--- config.mk ---
export PLATFORM = asap7
export DESIGN_NAME = hazard_ctl_flat
export DESIGN_NICKNAME = d
export VERILOG_FILES = /design/src/rtl/hazard_ctl_if.sv /design/src/rtl/hazard_ctl.sv /design/src/flat_wrapper.sv
export SDC_FILE = /design/constraint.sdc
export NUM_CORES = 1
export LEC_CHECK = 0
export BUFFER_PORTS_ARGS = -buffer_cell BUFx2_ASAP7_75t_R
export CAP_MARGIN = 10
export CORE_MARGIN = 0.75
export CORE_UTILIZATION = 45
export CORNER = TC
export DETAILED_ROUTE_END_ITERATION = 6
export PLACE_DENSITY_LB_ADDON = 0.05
export SYNTH_ARGS = -nofsm -noshare
export SYNTH_HDL_FRONTEND = slang
export SYNTH_SLANG_ARGS = --single-unit
--- constraint.sdc ---
# times in ps, capacitances in fF
create_clock -name clk -period 332 [get_ports clk]
set_input_delay 16.6 -clock clk [delete_from_list [all_inputs] [get_ports clk]]
set_output_delay 16.6 -clock clk [all_outputs]
set_load 5 [all_outputs]
--- src/rtl/hazard_ctl_if.sv ---
// ID-stage request and pipeline-control bundle between the core and hazard_ctl.
// The master side is the pipeline; the slave side is the hazard controller.
interface hazard_ctl_if #(
  parameter int REG_IDX_W = 5
);
  logic                 i_id_valid;
  logic                 i_id_rs1_en;
  logic                 i_id_rs2_en;
  logic [REG_IDX_W-1:0] i_id_rs1;
  logic [REG_IDX_W-1:0] i_id_rs2;
  logic                 i_id_dest_en;
  logic [REG_IDX_W-1:0] i_id_dest_reg;
  logic                 i_ex_hold;
  logic                 i_branch_taken;
  logic                 o_stall;
  logic                 o_flush_id;
  logic                 o_bubble_ex;
  logic                 o_redirect;
  logic [31:0]          o_hazard_cycles;

  modport master (
    output i_id_valid, i_id_rs1_en, i_id_rs2_en, i_id_rs1, i_id_rs2,
           i_id_dest_en, i_id_dest_reg, i_ex_hold, i_branch_taken,
    input  o_stall, o_flush_id, o_bubble_ex, o_redirect, o_hazard_cycles
  );

  modport slave (
    input  i_id_valid, i_id_rs1_en, i_id_rs2_en, i_id_rs1, i_id_rs2,
           i_id_dest_en, i_id_dest_reg, i_ex_hold, i_branch_taken,
    output o_stall, o_flush_id, o_bubble_ex, o_redirect, o_hazard_cycles
  );
endinterface

--- src/rtl/hazard_ctl.sv ---
// RAW hazard scoreboard and taken-branch squash sequencer for the five-stage core.
//   state    | meaning
//   RUN      | normal issue; stalls on RAW hazards
//   REDIRECT | squashing IF/ID and ID/EX while IF refetches after a taken branch
module hazard_ctl #(
  parameter int REG_IDX_W    = 5,
  parameter int DEPTH        = 3,
  parameter int REDIRECT_LAT = 1
) (
  input  logic         clk,
  input  logic         clr,
  hazard_ctl_if.slave  bus
);
  localparam int LAT_M1 = (REDIRECT_LAT > 0) ? REDIRECT_LAT - 1 : 0;

  typedef enum logic {RUN, REDIRECT} state_t;
  typedef enum logic [2:0] {
    ACT_RESET, ACT_HOLD, ACT_BRANCH, ACT_SQUASH, ACT_HAZARD, ACT_ISSUE
  } act_t;

  state_t               state;
  logic [2:0]           cnt;
  logic [DEPTH-1:0]     sb_valid;
  logic [REG_IDX_W-1:0] sb_reg [DEPTH];
  logic [31:0]          hazard_cycles;

  logic rs1_hit;
  logic rs2_hit;
  logic hazard;
  act_t act;

  // WB slot is excluded: the register file writes before it is read.
  always_comb begin
    rs1_hit = 1'b0;
    rs2_hit = 1'b0;
    for (int k = 0; k < DEPTH - 1; k++) begin
      if (sb_valid[k] && (sb_reg[k] == bus.i_id_rs1)) rs1_hit = 1'b1;
      if (sb_valid[k] && (sb_reg[k] == bus.i_id_rs2)) rs2_hit = 1'b1;
    end
    hazard = bus.i_id_valid &&
             ((bus.i_id_rs1_en && (bus.i_id_rs1 != '0) && rs1_hit) ||
              (bus.i_id_rs2_en && (bus.i_id_rs2 != '0) && rs2_hit));
  end

  always_comb begin
    act = ACT_ISSUE;
    if (clr)                     act = ACT_RESET;
    else if (bus.i_ex_hold)      act = ACT_HOLD;
    else if (bus.i_branch_taken) act = ACT_BRANCH;
    else if (state == REDIRECT)  act = ACT_SQUASH;
    else if (hazard)             act = ACT_HAZARD;
  end

  always_comb begin
    bus.o_stall     = 1'b0;
    bus.o_flush_id  = 1'b0;
    bus.o_bubble_ex = 1'b0;
    case (act)
      ACT_RESET, ACT_BRANCH, ACT_SQUASH: begin
        bus.o_flush_id  = 1'b1;
        bus.o_bubble_ex = 1'b1;
      end
      ACT_HOLD:   bus.o_stall = 1'b1;
      ACT_HAZARD: begin
        bus.o_stall     = 1'b1;
        bus.o_bubble_ex = 1'b1;
      end
      default: ;
    endcase
  end

  always_ff @(posedge clk) begin
    if (act == ACT_RESET) begin
      sb_valid      <= '0;
      state         <= RUN;
      cnt           <= '0;
      hazard_cycles <= '0;
      for (int k = 0; k < DEPTH; k++) sb_reg[k] <= '0;
    end else if (act != ACT_HOLD) begin
      for (int k = 1; k < DEPTH; k++) begin
        sb_valid[k] <= sb_valid[k-1];
        sb_reg[k]   <= sb_reg[k-1];
      end
      sb_valid[0] <= (act == ACT_ISSUE) && bus.i_id_valid && bus.i_id_dest_en &&
                     (bus.i_id_dest_reg != '0);
      sb_reg[0]   <= bus.i_id_dest_reg;

      case (act)
        ACT_BRANCH: begin
          if (REDIRECT_LAT > 0) begin
            state <= REDIRECT;
            cnt   <= 3'(LAT_M1);
          end else begin
            state <= RUN;
          end
        end
        ACT_SQUASH: begin
          if (cnt == 3'd0) state <= RUN;
          else             cnt   <= cnt - 3'd1;
        end
        ACT_HAZARD: hazard_cycles <= hazard_cycles + 32'd1;
        default: ;
      endcase
    end
  end

  assign bus.o_redirect      = (state == REDIRECT);
  assign bus.o_hazard_cycles = hazard_cycles;
endmodule

--- src/flat_wrapper.sv ---
// flat-port wrapper written by rule: the top's interface ports become plain ports
module hazard_ctl_flat 
#(
  parameter int REG_IDX_W    = 5,
  parameter int DEPTH        = 3,
  parameter int REDIRECT_LAT = 1
)
  (clk, clr, bus_i_id_valid, bus_i_id_rs1_en, bus_i_id_rs2_en, bus_i_id_rs1, bus_i_id_rs2, bus_i_id_dest_en, bus_i_id_dest_reg, bus_i_ex_hold, bus_i_branch_taken, bus_o_stall, bus_o_flush_id, bus_o_bubble_ex, bus_o_redirect, bus_o_hazard_cycles);
  hazard_ctl_if #(.REG_IDX_W(REG_IDX_W)) bus_i ();
  input  logic clk;
  input  logic clr;
  input wire logic [$bits(bus_i.i_id_valid)-1:0] bus_i_id_valid;
  input wire logic [$bits(bus_i.i_id_rs1_en)-1:0] bus_i_id_rs1_en;
  input wire logic [$bits(bus_i.i_id_rs2_en)-1:0] bus_i_id_rs2_en;
  input wire logic [$bits(bus_i.i_id_rs1)-1:0] bus_i_id_rs1;
  input wire logic [$bits(bus_i.i_id_rs2)-1:0] bus_i_id_rs2;
  input wire logic [$bits(bus_i.i_id_dest_en)-1:0] bus_i_id_dest_en;
  input wire logic [$bits(bus_i.i_id_dest_reg)-1:0] bus_i_id_dest_reg;
  input wire logic [$bits(bus_i.i_ex_hold)-1:0] bus_i_ex_hold;
  input wire logic [$bits(bus_i.i_branch_taken)-1:0] bus_i_branch_taken;
  output wire logic [$bits(bus_i.o_stall)-1:0] bus_o_stall;
  output wire logic [$bits(bus_i.o_flush_id)-1:0] bus_o_flush_id;
  output wire logic [$bits(bus_i.o_bubble_ex)-1:0] bus_o_bubble_ex;
  output wire logic [$bits(bus_i.o_redirect)-1:0] bus_o_redirect;
  output wire logic [$bits(bus_i.o_hazard_cycles)-1:0] bus_o_hazard_cycles;
  assign bus_i.i_id_valid = bus_i_id_valid;
  assign bus_i.i_id_rs1_en = bus_i_id_rs1_en;
  assign bus_i.i_id_rs2_en = bus_i_id_rs2_en;
  assign bus_i.i_id_rs1 = bus_i_id_rs1;
  assign bus_i.i_id_rs2 = bus_i_id_rs2;
  assign bus_i.i_id_dest_en = bus_i_id_dest_en;
  assign bus_i.i_id_dest_reg = bus_i_id_dest_reg;
  assign bus_i.i_ex_hold = bus_i_ex_hold;
  assign bus_i.i_branch_taken = bus_i_branch_taken;
  assign bus_o_stall = bus_i.o_stall;
  assign bus_o_flush_id = bus_i.o_flush_id;
  assign bus_o_bubble_ex = bus_i.o_bubble_ex;
  assign bus_o_redirect = bus_i.o_redirect;
  assign bus_o_hazard_cycles = bus_i.o_hazard_cycles;
  hazard_ctl #(.REG_IDX_W(REG_IDX_W), .DEPTH(DEPTH), .REDIRECT_LAT(REDIRECT_LAT)) u_core (.clk(clk), .clr(clr), .bus(bus_i));
endmodule
--- asap7_excerpts/config.mk ---
# Some lines of asap7/config.mk
# The design's config.mk overrides what is set with ?=.
export DONT_USE_CELLS          = *x1p*_ASAP7* *xp*_ASAP7*
export DONT_USE_CELLS          += SDF* ICG*
export IO_PLACER_H             ?= M4
export IO_PLACER_V             ?= M5
export MIN_ROUTING_LAYER       ?= M2
export MIN_CLK_ROUTING_LAYER   ?= M4
export MAX_ROUTING_LAYER       ?= M7
--- asap7_excerpts/tech.lef ---
# Some lines of asap7/lef/asap7_tech_1x_201209.lef
LAYER M2
  TYPE ROUTING ;
  DIRECTION HORIZONTAL ;
  WIDTH 0.018 ;
  PITCH 0.045 0.036 ;
END M2
LAYER M3
  TYPE ROUTING ;
  DIRECTION VERTICAL ;
  PITCH 0.036 ;
  WIDTH 0.018 ;
END M3
LAYER M4
  TYPE ROUTING ;
  DIRECTION HORIZONTAL ;
  PITCH 0.048 ;
  WIDTH 0.024 ;
END M4
LAYER M5
  TYPE ROUTING ;
  DIRECTION VERTICAL ;
  PITCH 0.048 ;
  WIDTH 0.024 ;
END M5
LAYER M6
  TYPE ROUTING ;
  DIRECTION HORIZONTAL ;
  PITCH 0.064 ;
  WIDTH 0.032 ;
END M6
LAYER M7
  TYPE ROUTING ;
  DIRECTION VERTICAL ;
  PITCH 0.064 ;
  WIDTH 0.032 ;
  TYPE ROUTING ;
  DIRECTION VERTICAL ;
END M7
# Some lines of asap7/lef/asap7sc7p5t_28_R_1x_220121a.lef
SITE asap7sc7p5t
  CLASS CORE ;
  SIZE 0.054 BY 0.270 ;
END asap7sc7p5t
--- asap7_excerpts/setRC.tcl ---
# Some lines of asap7/setRC.tcl
# kohm/um and fF/um, for estimates until the routed wires are extracted.
set_layer_rc -layer M2 -resistance 4.62311E-02 -capacitance 1.84542E-01
set_layer_rc -layer M3 -resistance 3.63251E-02 -capacitance 1.53955E-01
set_layer_rc -layer M4 -resistance 2.03083E-02 -capacitance 1.89434E-01
set_layer_rc -layer M5 -resistance 1.93005E-02 -capacitance 1.71593E-01
set_layer_rc -layer M6 -resistance 1.18619E-02 -capacitance 1.76146E-01
set_layer_rc -layer M7 -resistance 1.25311E-02 -capacitance 1.47030E-01
set_wire_rc -signal -resistance 3.23151E-02 -capacitance 1.73323E-01
set_wire_rc -clock -resistance 5.13971E-02 -capacitance 1.44549E-01
--- asap7_excerpts/cells.lib ---
/* Excerpt of the cell library that the flow read, with its values unchanged. It holds, for a
   selection of cell families, the type with the most total area after synthesis of run 1. It also
   covers part of the worst setup path after synthesis of run 1. Some of that path's arcs have their
   delay table, in full. The other tables are samples, cut to their first index points. All files
   have the units and conditions of the first. Everything else is left out. */
/* asap7/lib/NLDM/asap7sc7p5t_INVBUF_RVT_TT_nldm_220122.lib.gz */
library (asap7sc7p5t_INVBUF_RVT_TT_nldm_211120) {
  delay_model : table_lookup;
  capacitive_load_unit (1,ff);
  leakage_power_unit : "1pW";
  time_unit : "1ps";
  voltage_unit : "1V";
  input_threshold_pct_fall : 50;
  input_threshold_pct_rise : 50;
  nom_temperature : 25;
  nom_voltage : 0.7;
  output_threshold_pct_fall : 50;
  output_threshold_pct_rise : 50;
  slew_lower_threshold_pct_fall : 10;
  slew_lower_threshold_pct_rise : 10;
  slew_upper_threshold_pct_fall : 90;
  slew_upper_threshold_pct_rise : 90;
  operating_conditions (PVT_0P7V_25C) {
    process : 1;
    temperature : 25;
    voltage : 0.7;
  }
  cell (INVx1_ASAP7_75t_R) {
    area : 0.04374;
    leakage_power () {
      value : 51.1588;
    }
    pin (Y) {
      direction : output;
      function : "!A";
      max_capacitance : 46.08;
    }
    pin (A) {
      direction : input;
      capacitance : 0.619928;
      rise_capacitance : 0.619928;
      fall_capacitance : 0.619647;
    }
  }
}
/* asap7/lib/NLDM/asap7sc7p5t_SEQ_RVT_TT_nldm_220123.lib */
library (asap7sc7p5t_SEQ_RVT_TT_nldm_220123) {
  power_lut_template (passive_power_template_7x1) {
    variable_1 : input_transition_time;
  }
  cell (DFFHQNx1_ASAP7_75t_R) {
    area : 0.2916;
    leakage_power () {
      value : 229.737;
    }
    pin (QN) {
      direction : output;
      function : "IQN";
      max_capacitance : 46.08;
    }
    pin (CLK) {
      direction : input;
      capacitance : 0.474736;
      rise_capacitance : 0.474467;
      fall_capacitance : 0.474736;
      internal_power () {
        when : "(!D * !QN)";
        fall_power (passive_power_template_7x1) {
          index_1 ("5, 10");
          values ( \
            "0.573837, 0.570405" \
          );
        }
      }
    }
    pin (D) {
      direction : input;
      capacitance : 0.558822;
      rise_capacitance : 0.558822;
      fall_capacitance : 0.555706;
    }
    ff (IQN,IQNN) {
      clocked_on : "CLK";
      next_state : "!D";
    }
  }
}
/* asap7/lib/NLDM/asap7sc7p5t_SIMPLE_RVT_TT_nldm_211120.lib.gz */
library (asap7sc7p5t_SIMPLE_RVT_TT_nldm_211120) {
  lu_table_template (delay_template_7x7_x1) {
    variable_1 : input_net_transition;
    variable_2 : total_output_net_capacitance;
  }
  cell (NAND2x1_ASAP7_75t_R) {
    area : 0.08748;
    pin (Y) {
      direction : output;
      function : "(!A) + (!B)";
      max_capacitance : 46.08;
      timing () {
        related_pin : "B";
        timing_sense : negative_unate;
        timing_type : combinational;
        cell_rise (delay_template_7x7_x1) {
          index_1 ("5, 10, 20, 40, 80, 160, 320");
          index_2 ("0.72, 1.44, 2.88, 5.76, 11.52, 23.04, 46.08");
          values ( \
            "8.419, 11.4826, 17.3441, 28.825, 51.5979, 97.0323, 187.847", \
            "10.162, 13.1686, 19.0423, 30.5922, 53.3917, 98.8044, 189.635", \
            "13.3084, 16.7799, 22.6515, 34.1504, 57.0868, 102.469, 193.251", \
            "17.7759, 22.5123, 29.8862, 41.8162, 64.6018, 110.272, 200.694", \
            "24.1527, 30.6965, 40.686, 55.8825, 79.3889, 124.63, 215.237", \
            "33.4962, 42.2914, 56.0224, 77.1194, 108.249, 155.287, 246.146", \
            "47.5216, 58.9688, 78.0247, 106.629, 149.89, 212.137, 307.112" \
          );
        }
      }
    }
    pin (A) {
      direction : input;
      capacitance : 0.990183;
      rise_capacitance : 0.990183;
      fall_capacitance : 0.953971;
    }
    pin (B) {
      direction : input;
      capacitance : 0.990331;
      rise_capacitance : 0.988843;
      fall_capacitance : 0.990331;
    }
  }
  cell (OR4x1_ASAP7_75t_R) {
    area : 0.10206;
    pin (Y) {
      direction : output;
      function : "(A) + (B) + (C) + (D)";
      max_capacitance : 46.08;
      timing () {
        related_pin : "B";
        timing_sense : positive_unate;
        timing_type : combinational;
        cell_fall (delay_template_7x7_x1) {
          index_1 ("5, 10, 20, 40, 80, 160, 320");
          index_2 ("0.72, 1.44, 2.88, 5.76, 11.52, 23.04, 46.08");
          values ( \
            "34.338, 38.4063, 45.0185, 56.0514, 75.7499, 113.464, 188.187", \
            "35.3552, 39.434, 46.0291, 57.0658, 76.7878, 114.492, 189.221", \
            "37.5363, 41.6042, 48.1986, 59.2439, 78.9521, 116.69, 191.4", \
            "42.1769, 46.2311, 52.866, 63.899, 83.5631, 121.275, 196.013", \
            "49.3899, 53.6617, 60.4896, 71.8317, 91.7006, 129.451, 204.191", \
            "60.6361, 65.0833, 72.185, 83.6649, 103.801, 142.077, 216.887", \
            "78.3083, 83.2131, 90.7215, 102.581, 122.955, 161.18, 236.412" \
          );
        }
      }
    }
    pin (A) {
      direction : input;
      capacitance : 0.596175;
      rise_capacitance : 0.596175;
      fall_capacitance : 0.592498;
    }
    pin (B) {
      direction : input;
      capacitance : 0.551855;
      rise_capacitance : 0.541074;
      fall_capacitance : 0.551855;
    }
    pin (C) {
      direction : input;
      capacitance : 0.547777;
      rise_capacitance : 0.537029;
      fall_capacitance : 0.547777;
    }
    pin (D) {
      direction : input;
      capacitance : 0.567232;
      rise_capacitance : 0.554792;
      fall_capacitance : 0.567232;
    }
  }
  cell (XOR2x2_ASAP7_75t_R) {
    area : 0.16038;
    leakage_power () {
      value : 239.295;
    }
    pin (Y) {
      direction : output;
      function : "(A * !B) + (!A * B)";
      max_capacitance : 92.16;
    }
    pin (A) {
      direction : input;
      capacitance : 0.920837;
      rise_capacitance : 0.839147;
      fall_capacitance : 0.920837;
    }
    pin (B) {
      direction : input;
      capacitance : 0.972031;
      rise_capacitance : 0.972031;
      fall_capacitance : 0.964337;
    }
  }
}
* The excerpt's cells in the synthesized netlist of run 1
Instances and area:
- DFFHQNx1 | number 48, total area 13.997 µm²
- XOR2x2 | number 17, total area 2.726 µm²
- INVx1 | number 51, total area 2.231 µm²
- NAND2x1 | number 11, total area 0.962 µm²
- OR4x1 | number 9, total area 0.919 µm²
- other types (26) | number 180, total area 19.260 µm²
- total | number 316, total area 40.095 µm²

* Worst setup path after synthesis of run 1, arc by arc
Ideal clock, no wire load.
Start of the path: kind register to register, clock arrival at the launching flip-flop 0.0 ps
Arcs:
- DFFHQNx1 | pins CLK to QN, edges rise to fall, input transition 0.0 ps, fanout 6, output load 4.24 fF, cell delay 63.1 ps
- OR3x1 | pins A to Y, edges fall to fall, input transition 43.6 ps, fanout 2, output load 1.06 fF, cell delay 37.6 ps
- OR5x1 | pins E to Y, edges fall to fall, input transition 15.0 ps, fanout 4, output load 2.24 fF, cell delay 56.0 ps
- OR3x2 | pins B to Y, edges fall to fall, input transition 27.2 ps, fanout 4, output load 4.07 fF, cell delay 46.4 ps
- OR2x2 | pins B to Y, edges fall to fall, input transition 23.6 ps, fanout 1, output load 0.55 fF, cell delay 26.3 ps
- OR4x1 | pins B to Y, edges fall to fall, input transition 9.1 ps, fanout 2, output load 1.52 fF, cell delay 39.6 ps
- OR4x1 | pins D to Y, edges fall to fall, input transition 19.9 ps, fanout 1, output load 0.99 fF, cell delay 41.1 ps
- NAND2x1 | pins B to Y, edges fall to rise, input transition 16.3 ps, fanout 1, output load 0.56 fF, cell delay 11.4 ps
At the end point: arrival 321.5 ps, required time 311.4 ps, setup slack -10.1 ps

==> flow_results.org, run 1 <==
** Status
- Run status :: finished with violations
- The final reports fail on negative setup slack.

** Route
- DRC errors left :: 0
- The routed layout has 3,209 vias.
- First DRT Iteration DRCs :: 55
- In the final routing, the length of wire on M2 measures 353 µm.
- The count of nets left with antenna violations once routing finished came out at 0.
- WL M3 :: 412 µm
- M4 WL post-DR :: 57 µm
- DR WL/cell :: 1.735 µm
- Detail-routed via count per cell :: 6.589
- Number of iterations in the first detailed-routing pass :: 2
- The final layout contains routed wiring with a total length of 845 µm.

** Clock tree
- Counting the buffers created by CTS gives 5.
- CTS Root Cell :: BUFx2_ASAP7_75t_R
- The clock reaches the later pin of the worst-skew pair after just under 60 ps.
- Clock transition time at the flip-flop clock pins of the worst setup and hold paths :: 47 ps
- For this design, the sink count on the clock tree is 48.
- Clock H-tree levels :: 2
- TritonCTS built the clock tree.
- The longest clock path from root to sink contains 2 buffers.

** Placement
- Input/output buffers :: 58
- The HPWL after detailed placement is 629.6 µm.
- The congestion estimate from routability-driven global placement came to 0.5741.

** Worst setup path
- Dominant delay contributor by cell family on the critical path :: compound AO/OA/AOI/OAI gates
- Delay of the slowest cell on the worst path :: between 60 and 70 ps
- Kind of capture point of the worst setup path :: primary output
- WS Path Type :: flop to primary output
- Count of buffer and inverter cells on the critical path :: 1
- Cells along the critical path :: XOR2x2 -> OA211x2 -> AO22x1 -> AO32x2 -> OR2x2 -> AO21x1 -> BUFx3
- At the worst endpoint, the required time is 315 ps.
- Max FO, Critical Path :: 4
- Data on the critical path arrives at its endpoint at 338 ps.
- Worst setup SP type :: flop
- For this design, the slowest cell found on the critical path is DFFHQNx1_ASAP7_75t_R.

** Synthesis
- Of all flip-flops after synthesis, the portion carrying an async set or reset was 0%.
- Library cell with the highest instance count after synthesis :: INVx1_ASAP7_75t_R
- The largest total area in the synthesized netlist belongs to DFFHQNx1_ASAP7_75t_R.
- Yosys reg bits :: 48
- Counting every instance in the synthesized netlist gives 316.
- After synthesis, the largest area contributor takes up 34.91% of total cell area.
- By count the netlist is led by INVx1_ASAP7_75t_R, DFFHQNx1_ASAP7_75t_R, OR3x1_ASAP7_75t_R.
- The number of nets in the synthesized netlist is between 300 and 400.
- A synthesized cell averages ~0.13 µm².
- Part of the Yosys area used for sequential elements :: a little over a third
- Warnings, synthesis :: 1
- Unique masters post-synth :: 31
- Leading register cell type out of synthesis :: DFFHQNx1_ASAP7_75t_R
- Most area-consuming cells after synthesis :: DFFHQNx1_ASAP7_75t_R, XOR2x2_ASAP7_75t_R, INVx1_ASAP7_75t_R, OR3x1_ASAP7_75t_R, OA211x2_ASAP7_75t_R
- Post-synthesis cell area :: 40.10 µm²

** Timing
- Worst path setup slack after routing :: -22.17 ps
- Setup skew after layout :: 6.686 ps
- At the pin with the least slew margin, the transition time is 112.8 ps.
- Setup violations remaining at the end of the flow were counted as 25.
- Summed over all failing endpoints, the final setup total negative slack is -260.3 ps.
- Headroom to the max-slew limit came out at 64.74%.
- Final hold analysis gives a worst-case slack of roughly 2.1 ps.
- Timing would allow up to roughly 2800 MHz.
- The final critical path takes up 106.7% of the cycle.
- Final-report hold violation count :: 0
- Subtracting the final worst setup slack from the clock period gives 354.2 ps.
- The count of pins over their slew limit is 0.
- Setup repair after global routing could not meet its margin everywhere.

** Floorplan
- After floorplanning, the core was sized to cover between 80 and 90 µm².
- The floorplan step set the die width to approximately 11 µm.
- The initialized floorplan defines 34 standard-cell rows.
- The floorplan step defined a die boundary enclosing 119.7 µm².
- The initial utilization of the core area, before any placement, comes to 46.48%.
- Ports placed on the boundary :: 59
- Height of the die :: 10.94 µm

** Power
- VDD sags by at most 2291 µV.
- Leakage power figure :: 51.97 nW
- Power Total :: between 0.0003 and 0.0004 W
- For this design the ratio of total power to cell area is ~6000 nW/µm².

** Cells and area
- Nets@finish :: 441
- Cells with a size suffix above 1 make up 48.69% of the layout.
- The area growth from synthesis to layout is 27.75%.
- Fill cells in the final layout number 505.
- Ant. Diodes :: 0
- Largest register FFs :: 32

** Global route
- Global routing usage summed across all routing layers :: 8.569%
- The first global-routing pass estimated 1361 µm of wire.
- Entering global routing, the biggest net connects 22 pins.
- The number of global-route vias before repair came to 3,100.
- Global routing finished with a remaining overflow of 0.

** Worst hold path
- Class of the worst hold path :: primary input to flop

** Flow run
- Max capacitance violation total :: 0
[cell families (layout without fill, tap and decap cells)]
family                 count (synthesis)  count (layout)  synth area share, %
buffers and inverters                 62             165                7.564
AND/OR/NAND/NOR                      120             120                28.22
flip-flops                            48              48                34.91
XOR/XNOR                              26              26                10.40
AO/OA/AOI/OAI                         60              60                18.91
[layout make-up]
type	instances	area [µm²]	area share (%)
Clock buffer	7	0.6415	1.252
Clock inverter	1	0.07290	0.1423
Inverter	51	2.231	4.355
Multi-Input combinational cell	206	23.37	45.63
Sequential cell	48	14.00	27.33
Tap cell	68	1.983	3.871
Timing Repair Buffer	106	8.923	17.42
[placed cells by master (no fill, tap or decap), types with 9 or more instances in the layout]
| master | n |
|---|---|
| OR3x1_ASAP7_75t_R | 20 |
| INVx1_ASAP7_75t_R | 51 |
| BUFx6f_ASAP7_75t_R | 9 |
| XNOR2x2_ASAP7_75t_R | 9 |
| AND2x2_ASAP7_75t_R | 12 |
| OR4x1_ASAP7_75t_R | 9 |
| AND4x1_ASAP7_75t_R | 13 |
| DFFHQNx1_ASAP7_75t_R | 48 |
| OA21x2_ASAP7_75t_R | 12 |
| NOR2x1_ASAP7_75t_R | 10 |
| OR2x2_ASAP7_75t_R | 11 |
| AND3x1_ASAP7_75t_R | 17 |
| OA211x2_ASAP7_75t_R | 14 |
| BUFx2_ASAP7_75t_R | 66 |
| AO21x1_ASAP7_75t_R | 9 |
| XOR2x2_ASAP7_75t_R | 17 |
| NAND2x1_ASAP7_75t_R | 10 |
| BUFx3_ASAP7_75t_R | 37 |
[power by group]
part / internal [W] / switching (W)
Combinational: 0.0000241 / 0.0000184
Clock: 0.0000323 / 0.0000574
Sequential: 0.000172 / 0.00000290
Total: 0.000229 / 0.0000787
[layer usage]
layer / vias up / track usage [%] / part of all wire, %
M1: 1295 / - / -
M2: 1714 / 19.12 / 42
M3: 162 / 17.70 / 49
M4: 38 / 2.561 / 6.7
M5: 0 / 2.007 / 2.6
M6: 0 / 0 / 0
M7: - / 0 / 0
[worst reg2reg max path: cells and delay by family, from the launching register on]
kind	cells	stage delay [ps]
simple gates	3	63
compound gates	3	103
flops	1	69
buf+inv	3	74
xor+xnor	1	32
[what timing repair did]
| item | CTS | global route |
|---|---|---|
| hold buffers | 4 | 0 |
| endpoints found under the hold margin | 7 | 0 |
| resized for setup | 10 | 10 |
| setup buffers | 8 | 4 |
| pin swaps | 7 | 11 |
| endpoints found under the setup margin | 27 | 33 |
[stage by stage]
step / instance area [µm²] / cells / util [%] / setup WS, ps
final: 51.22 / 487 / 59.38 / -22.17
after global routing: 51.22 / 487 / 59.38 / -32.03
after CTS: 50.67 / 484 / 58.74 / -22.64
after detailed placement: 48.54 / 465 / 56.27 / -16.20
after global placement: 48.54 / 465 / 56.27 / -10.18
after floorplan: 40.10 / 316 / - / -8.660
[final timing paths]
path	from	end	slack, ps	cells after the start
worst min-delay path	bus_i_branch_taken	u_core.cnt[1]	2	5
worst max-delay path	u_core.sb_reg[0][0]	bus_o_bubble_ex	-22	7
worst min register to register	u_core.cnt[2]	u_core.cnt[2]	55	1
worst max register to register	u_core.sb_reg[0][0]	u_core.bus.o_hazard_cycles[22]	-21	10
Power figures use the tool's default switching activity.
==> run 2: changes to the inputs <==
Settings changed: TNS_END_PERCENT set to 10.
==> flow_results.org, run 2 (synthesized netlist as in run 1, its figures left out) <==
** Status
- The run finished, with violations left.
- The final reports fail on negative setup slack.

** Route
- DRT M2 WL :: 348 µm
- Wire length reported by the detailed router :: 826 µm
- Wire segments on M3 add up to roughly 400 µm in the final route.
- The detail route stage leaves a number of antenna-violating nets equal to 0.
- In the routed design, unresolved DRC markers number 0.
- Vias :: 3,148
- The first TritonRoute pass finished after 2 iterations.
- After the first detailed-routing iteration, the DRC count stood at 65.
- After detailed routing, the average wire length per cell comes to 1.714 µm.
- Detailed routing placed a total of 55 µm of wire on M4.
- Detail-routed via count per cell :: ~6.5

** Worst setup path
- The slowest stage of the critical path is the DFFHQNx1_ASAP7_75t_R cell.
- The critical path in this run is classified as flop to primary output.
- The worst setup path is captured at a primary output.
- Dominant delay contributor by cell family on the critical path :: compound AO/OA/AOI/OAI gates
- Cells along the critical path :: XOR2x2 -> OA211x2 -> AO22x1 -> AO32x2 -> OR2x2 -> AO21x1 -> BUFx3
- Worst setup SP type :: flop
- Data arrives at the worst endpoint at approximately 340 ps.
- Count of buffer and inverter cells on the critical path :: 1
- At the worst endpoint, the required time is 315 ps.
- Delay of the slowest cell on the worst path :: 69 ps
- Max FO, Critical Path :: 4

** Global route
- Entering global routing, the biggest net connects 22 pins.
- The number of global-route vias before repair was 3,071.
- Aggregate global routing overflow :: 0
- First-pass GRT wire length :: roughly 1300 µm
- Global routing usage summed across all routing layers :: 8.475%

** Power
- Total power density per cell area :: 6103 nW/µm²
- The analysis attributes to cell leakage a power of 49.58 nW.
- After layout, the design draws a total of 0.0003065 W.
- Across the VDD grid, the largest voltage drop is 2307 µV.

** Timing
- F_max :: 2834 MHz
- The count of pins over their slew limit came to 0.
- Worst-Margin Slew :: 110.9 ps
- Worst path setup slack after routing :: -20.91 ps
- Headroom to the max-slew limit :: 65.36%
- Final setup violation count :: 28
- The worst path uses 106.3% of the clock period.
- Hold timing on the final database bottoms out at a slack of 4.316 ps.
- The number of hold-slack violations in the final timing report came to 0.
- Setup repair after global routing could not meet its margin everywhere.
- Clock period minus final worst setup slack :: approximately 350 ps
- Setup skew after layout :: 6.229 ps

** Cells and area
- Ant. Diodes :: 0
- Cells fill 58.21% of the core in the end.
- Fillers :: 498
- Leaving out fill and tap cells, the most frequent cells in the layout are BUFx2_ASAP7_75t_R, INVx1_ASAP7_75t_R, DFFHQNx1_ASAP7_75t_R.
- The post-route netlist has 47.58% of its cells at a drive strength greater than 1.
- Nets@finish :: 436
- Leaving out fill and tap cells, the most frequent cell in the layout is BUFx2_ASAP7_75t_R.
- The register with the most flip-flops in the layout has 32 of them.
- Area growth syn-to-layout :: 25.24%

** Flow run
- Max-cap violations in this run came to 0.

** Clock tree
- Clock transition time at the flip-flop clock pins of the worst setup and hold paths :: 46 ps
- At the later pin of the worst-skew pair, clock insertion delay measures 58 ps.
- TritonCTS built the clock tree.
- The clock passes through at most 2 buffers.
- Counting every sink on the clock net gives 48.
- CTS placed an instance of BUFx2_ASAP7_75t_R at the clock tree root.
- The H-tree was split into 2 levels.
- Number of buffers inserted during clock tree synthesis :: 5

** Floorplan
- Cell row count :: 34
- Core Area :: 86.26 µm²
- The die is approximately 11 µm tall.
- The die is 10.94 µm wide.
- 59 I/O pins were placed.
- Initial cell density of the core :: 46.48%
- The floorplan step defined a die boundary enclosing 119.7 µm².

** Worst hold path
- The tightest min-delay check is of the primary input to flop type.

** Placement
- At the end of routability-driven placement, the weighted congestion stood at 0.5741.
- Summed over all nets, the half-perimeter wirelength after detailed placement is 629.6 µm.
- Input/output buffers :: 58
run 2: cell types whose count changed in the layout (fill, tap and decap cells not counted), sizes merged:
cell	previous run	this run
BUF	113	108
run 2: layout make-up:
type	instances	area [µm²]	share of cell area, %
sequential	48	14.00	27.87
inverter	51	2.231	4.443
clock buffer	7	0.6415	1.278
tap	68	1.983	3.949
timing repair buffer	101	8.136	16.20
multi-input combinational	206	23.15	46.11
clock inverter	1	0.07290	0.1452
run 2: worst min-delay path, delay by kind of cell:
family | cells | cell delay (ps)
buffers and inverters | 2 | 35
AO/OA/AOI/OAI | 1 | 8
AND/OR/NAND/NOR | 2 | 23
run 2: final timing paths:
path / cells past startpoint / slack [ps] / startpoint / endpoint
hold reg to reg: 1 / 55 / u_core.cnt[2] / u_core.cnt[2]
hold / removal: 5 / 4 / bus_i_branch_taken / u_core.cnt[1]
setup / recovery: 7 / -21 / u_core.sb_reg[0][0] / bus_o_bubble_ex
setup reg to reg: 10 / -19 / u_core.sb_reg[0][0] / u_core.bus.o_hazard_cycles[22]
run 2: what timing repair did:
action / in CTS / in global routing
hold buffers: 4 / 0
gates resized for setup: 6 / 0
endpoints found under the setup margin: 27 / 30
pin swaps: 4 / 4
setup buffers: 2 / 3
hold endpoints to repair: 7 / 0
run 2: per-stage QoR:
stage,setup WS [ps],cells,area (µm²),TNS [ps]
2_1_floorplan,-8.660,316,40.10,-8.660
3_3_place_gp,-10.18,465,48.54,-112.7
3_5_place_dp,-16.20,465,48.54,-190.4
4_1_cts,-29.46,479,49.89,-160.5
5_1_grt,-32.30,482,50.21,-575.3
6_report,-20.91,482,50.21,-332.9
run 2: power by group:
part           switching (W)  total [W]  internal [W]
sequential        0.00000291   0.000175      0.000172
combinational      0.0000182  0.0000419     0.0000237
clock              0.0000571  0.0000894     0.0000323
total              0.0000782   0.000306      0.000228
run 2: routing by layer:
layer | vias up | share of wire [%] | GRT usage [%]
M4 | 36 | 6.7 | 2.461
M2 | 1678 | 42 | 18.97
M7 | - | 0 | 0
M5 | 0 | 2.5 | 2.007
M6 | 0 | 0 | 0
M1 | 1285 | - | -
M3 | 149 | 49 | 17.49
==> run 3: changes to the inputs <==
Clock period 332 ps to 305 ps, I/O delays scaled along.
==> flow_results.org, run 3 (synthesized netlist as in run 1, its figures left out) <==
** Status
- Run status :: finished with violations
- Violations in the final reports :: negative setup slack

** Timing
- Once routing completed, OpenROAD measured the worst setup slack at -61.70 ps.
- The worst path in the final design needs a cycle of 366.7 ps, including I/O delays and setup.
- The worst path uses 120.2% of the clock period.
- Final-report hold violation count :: 0
- RSZ-0062 raised after global routing :: yes
- Headroom to the max-slew limit :: 68.19%
- F_max :: 2727 MHz
- The count of pins over their slew limit is 0.
- On the final layout, the worst clock skew is 7.251 ps.
- Worst-Margin Slew :: 101.8 ps
- Final setup violation count :: 38

** Route
- Detail-routed via count per cell :: 6.363
- First DRT Iteration DRCs :: 66
- In the routed design, unresolved DRC markers number 0.
- The first TritonRoute pass finished after 4 iterations.
- The detailed router put a total of 351 µm of wire on M2.
- In the detailed route, the total length drawn on M4 is ~65 µm.
- Post-detailed-route count of antenna-violating nets :: 0
- Dividing the detail-routed wire length by the instance count gives approximately 1.7 µm.
- For this block, the via count after detailed routing is 3,156.
- The routed design has approximately 840 µm of wire.
- The routed design uses between 400 and 500 µm of M3 wire.

** Worst setup path
- WS Path Type :: flop to primary output
- Kind of capture point of the worst setup path :: primary output
- Critical Path RT :: 290 ps
- Max FO, Critical Path :: 3
- Worst setup SP type :: flop
- Depth of the most critical reg-to-reg path :: 10
- At the worst endpoint, the arrival time is 351 ps.

** Cells and area
- Fill cells in the final layout number 499.
- The library cells used most frequently in the layout, excluding fill and tap cells, are BUFx2_ASAP7_75t_R, INVx1_ASAP7_75t_R, DFFHQNx1_ASAP7_75t_R.
- Nets@finish :: 450
- The library cell used most frequently in the layout, excluding fill and tap cells, is BUFx2_ASAP7_75t_R.
- The repair_antennas step left the layout with diodes totalling 0.
- Area growth syn-to-layout :: 31.27%
- The post-route netlist has 50.00% of its cells at a drive strength greater than 1.
- Largest register FFs :: 32

** Floorplan
- The floorplan step defined a die boundary enclosing 119.7 µm².
- Width of the die :: ~11 µm
- Ports placed on the boundary :: about 60
- Core Area :: between 80 and 90 µm²
- Cell row count :: 34
- For this configuration, the core starts out at a cell density of 46.48%.
- Height of the die :: 10.94 µm

** Clock tree
- CTS max path bufs :: 2
- After clock tree synthesis, the clock-pin slew on the worst setup and hold paths is 49 ps.
- TritonCTS clock tree :: built
- Insertion delay of the later-clocked pin in the worst-skew pair :: roughly 60 ps
- CTS Root Cell :: BUFx2_ASAP7_75t_R
- In this run the number of H-tree levels came out at 2.
- Clk sink count :: 48
- Counting the buffers created by CTS gives 5.

** Worst hold path
- Class of the worst hold path :: primary input to flop
- The worst hold path was traced through 4 stages.

** Global route
- First-pass GRT wire length :: 1371 µm
- The number of global-route vias before repair came to between 3,000 and 4,000.
- The total overflow left after global routing is 0.
- Entering global routing, the biggest net connects 22 pins.
- Global routing usage summed across all routing layers :: 8.690%

** Placement
- Detailed placer's ending HPWL :: 646.9 µm
- Last weighted congestion value of the routability-driven placer :: 0.5492
- Input/output buffers :: a little under 60
- Minimum setup slack after placement :: -37.37 ps

** Power
- Total power density per cell area :: 6992 nW/µm²
- Summing internal, switching and leakage power gives 0.0003680 W.
- Maximum ir drop on the vdd rail :: 3489 µV
- Leakage power figure :: 53.73 nW

** Flow run
- Max capacitance violation total :: 0
## run 3: cell types whose count changed in the layout (fill, tap and decap cells not counted)
cell,before,now
BUFx3_ASAP7_75t_R,38,46
BUFx6f_ASAP7_75t_R,3,6
AND5x1_ASAP7_75t_R,4,2
AND5x2_ASAP7_75t_R,0,2
AND3x2_ASAP7_75t_R,2,1
AND3x4_ASAP7_75t_R,0,1
BUFx12f_ASAP7_75t_R,0,1
BUFx2_ASAP7_75t_R,66,67
BUFx24_ASAP7_75t_R,0,1
NAND2x1_ASAP7_75t_R,11,10
NAND2x2_ASAP7_75t_R,0,1
## run 3: final timing paths
kind	slack, ps	from	endpoint
worst min register to register	56	u_core.cnt[2]	u_core.cnt[2]
worst min-delay path	4	bus_i_branch_taken	u_core.cnt[2]
worst max-delay path	-62	u_core.sb_reg[0][0]	bus_o_bubble_ex
worst max register to register	-46	u_core.sb_reg[0][0]	u_core.bus.o_hazard_cycles[9]
## run 3: cell type report
| cell class | instances | area [µm²] | area share, % |
|---|---|---|---|
| multi-input cells | 206 | 23.66 | 44.96 |
| flip-flops and latches | 48 | 14.00 | 26.59 |
| repair buffers | 115 | 9.681 | 18.39 |
| inverters | 51 | 2.231 | 4.238 |
| well taps | 68 | 1.983 | 3.767 |
| clock buffers | 7 | 1.006 | 1.911 |
| clock inverters | 1 | 0.07290 | 0.1385 |
## run 3: stage by stage
step                TNS (ps)  hold WS (ps)  util [%]  instance area, µm²  instances
finish                 -1114         4.319     61.02               52.63        496
global route           -1465         2.823     61.02               52.63        496
CTS                    -1252         2.889     60.85               52.49        495
detailed placement    -763.0         53.88     57.56               49.64        475
global placement      -694.3         54.90     57.56               49.64        475
floorplan             -308.9         26.33         -               40.39        316
## run 3: critical path: stages (launching register included)
cell                  delay, ps
DFFHQNx1_ASAP7_75t_R         70
XOR2x2_ASAP7_75t_R           31
OA211x2_ASAP7_75t_R          34
AO22x1_ASAP7_75t_R           26
AO32x2_ASAP7_75t_R           41
BUFx6f_ASAP7_75t_R           21
OR2x2_ASAP7_75t_R            23
AO21x1_ASAP7_75t_R           21
BUFx3_ASAP7_75t_R            23
## run 3: where the power goes
part / switching [W] / total [W] / internal (W)
registers: 0.00000318 / 0.000191 / 0.000187
clock network: 0.0000647 / 0.000129 / 0.0000643
logic: 0.0000204 / 0.0000483 / 0.0000278
## run 3: what timing repair did
item	CTS	global route
gates cloned	0	0
hold endpoints to repair	9	0
hold buffers	6	0
setup buffers	6	3
setup endpoints to repair	38	38
gates resized for setup	15	3
pin swaps	10	10
## run 3: layer usage
metal	track usage (%)	up-vias	share of wire (%)
M7	0	-	0
M6	0	0	0
M5	2.180	0	2.5
M4	2.860	39	7.7
M3	17.62	144	48
M2	19.47	1660	42
M1	-	1313	-
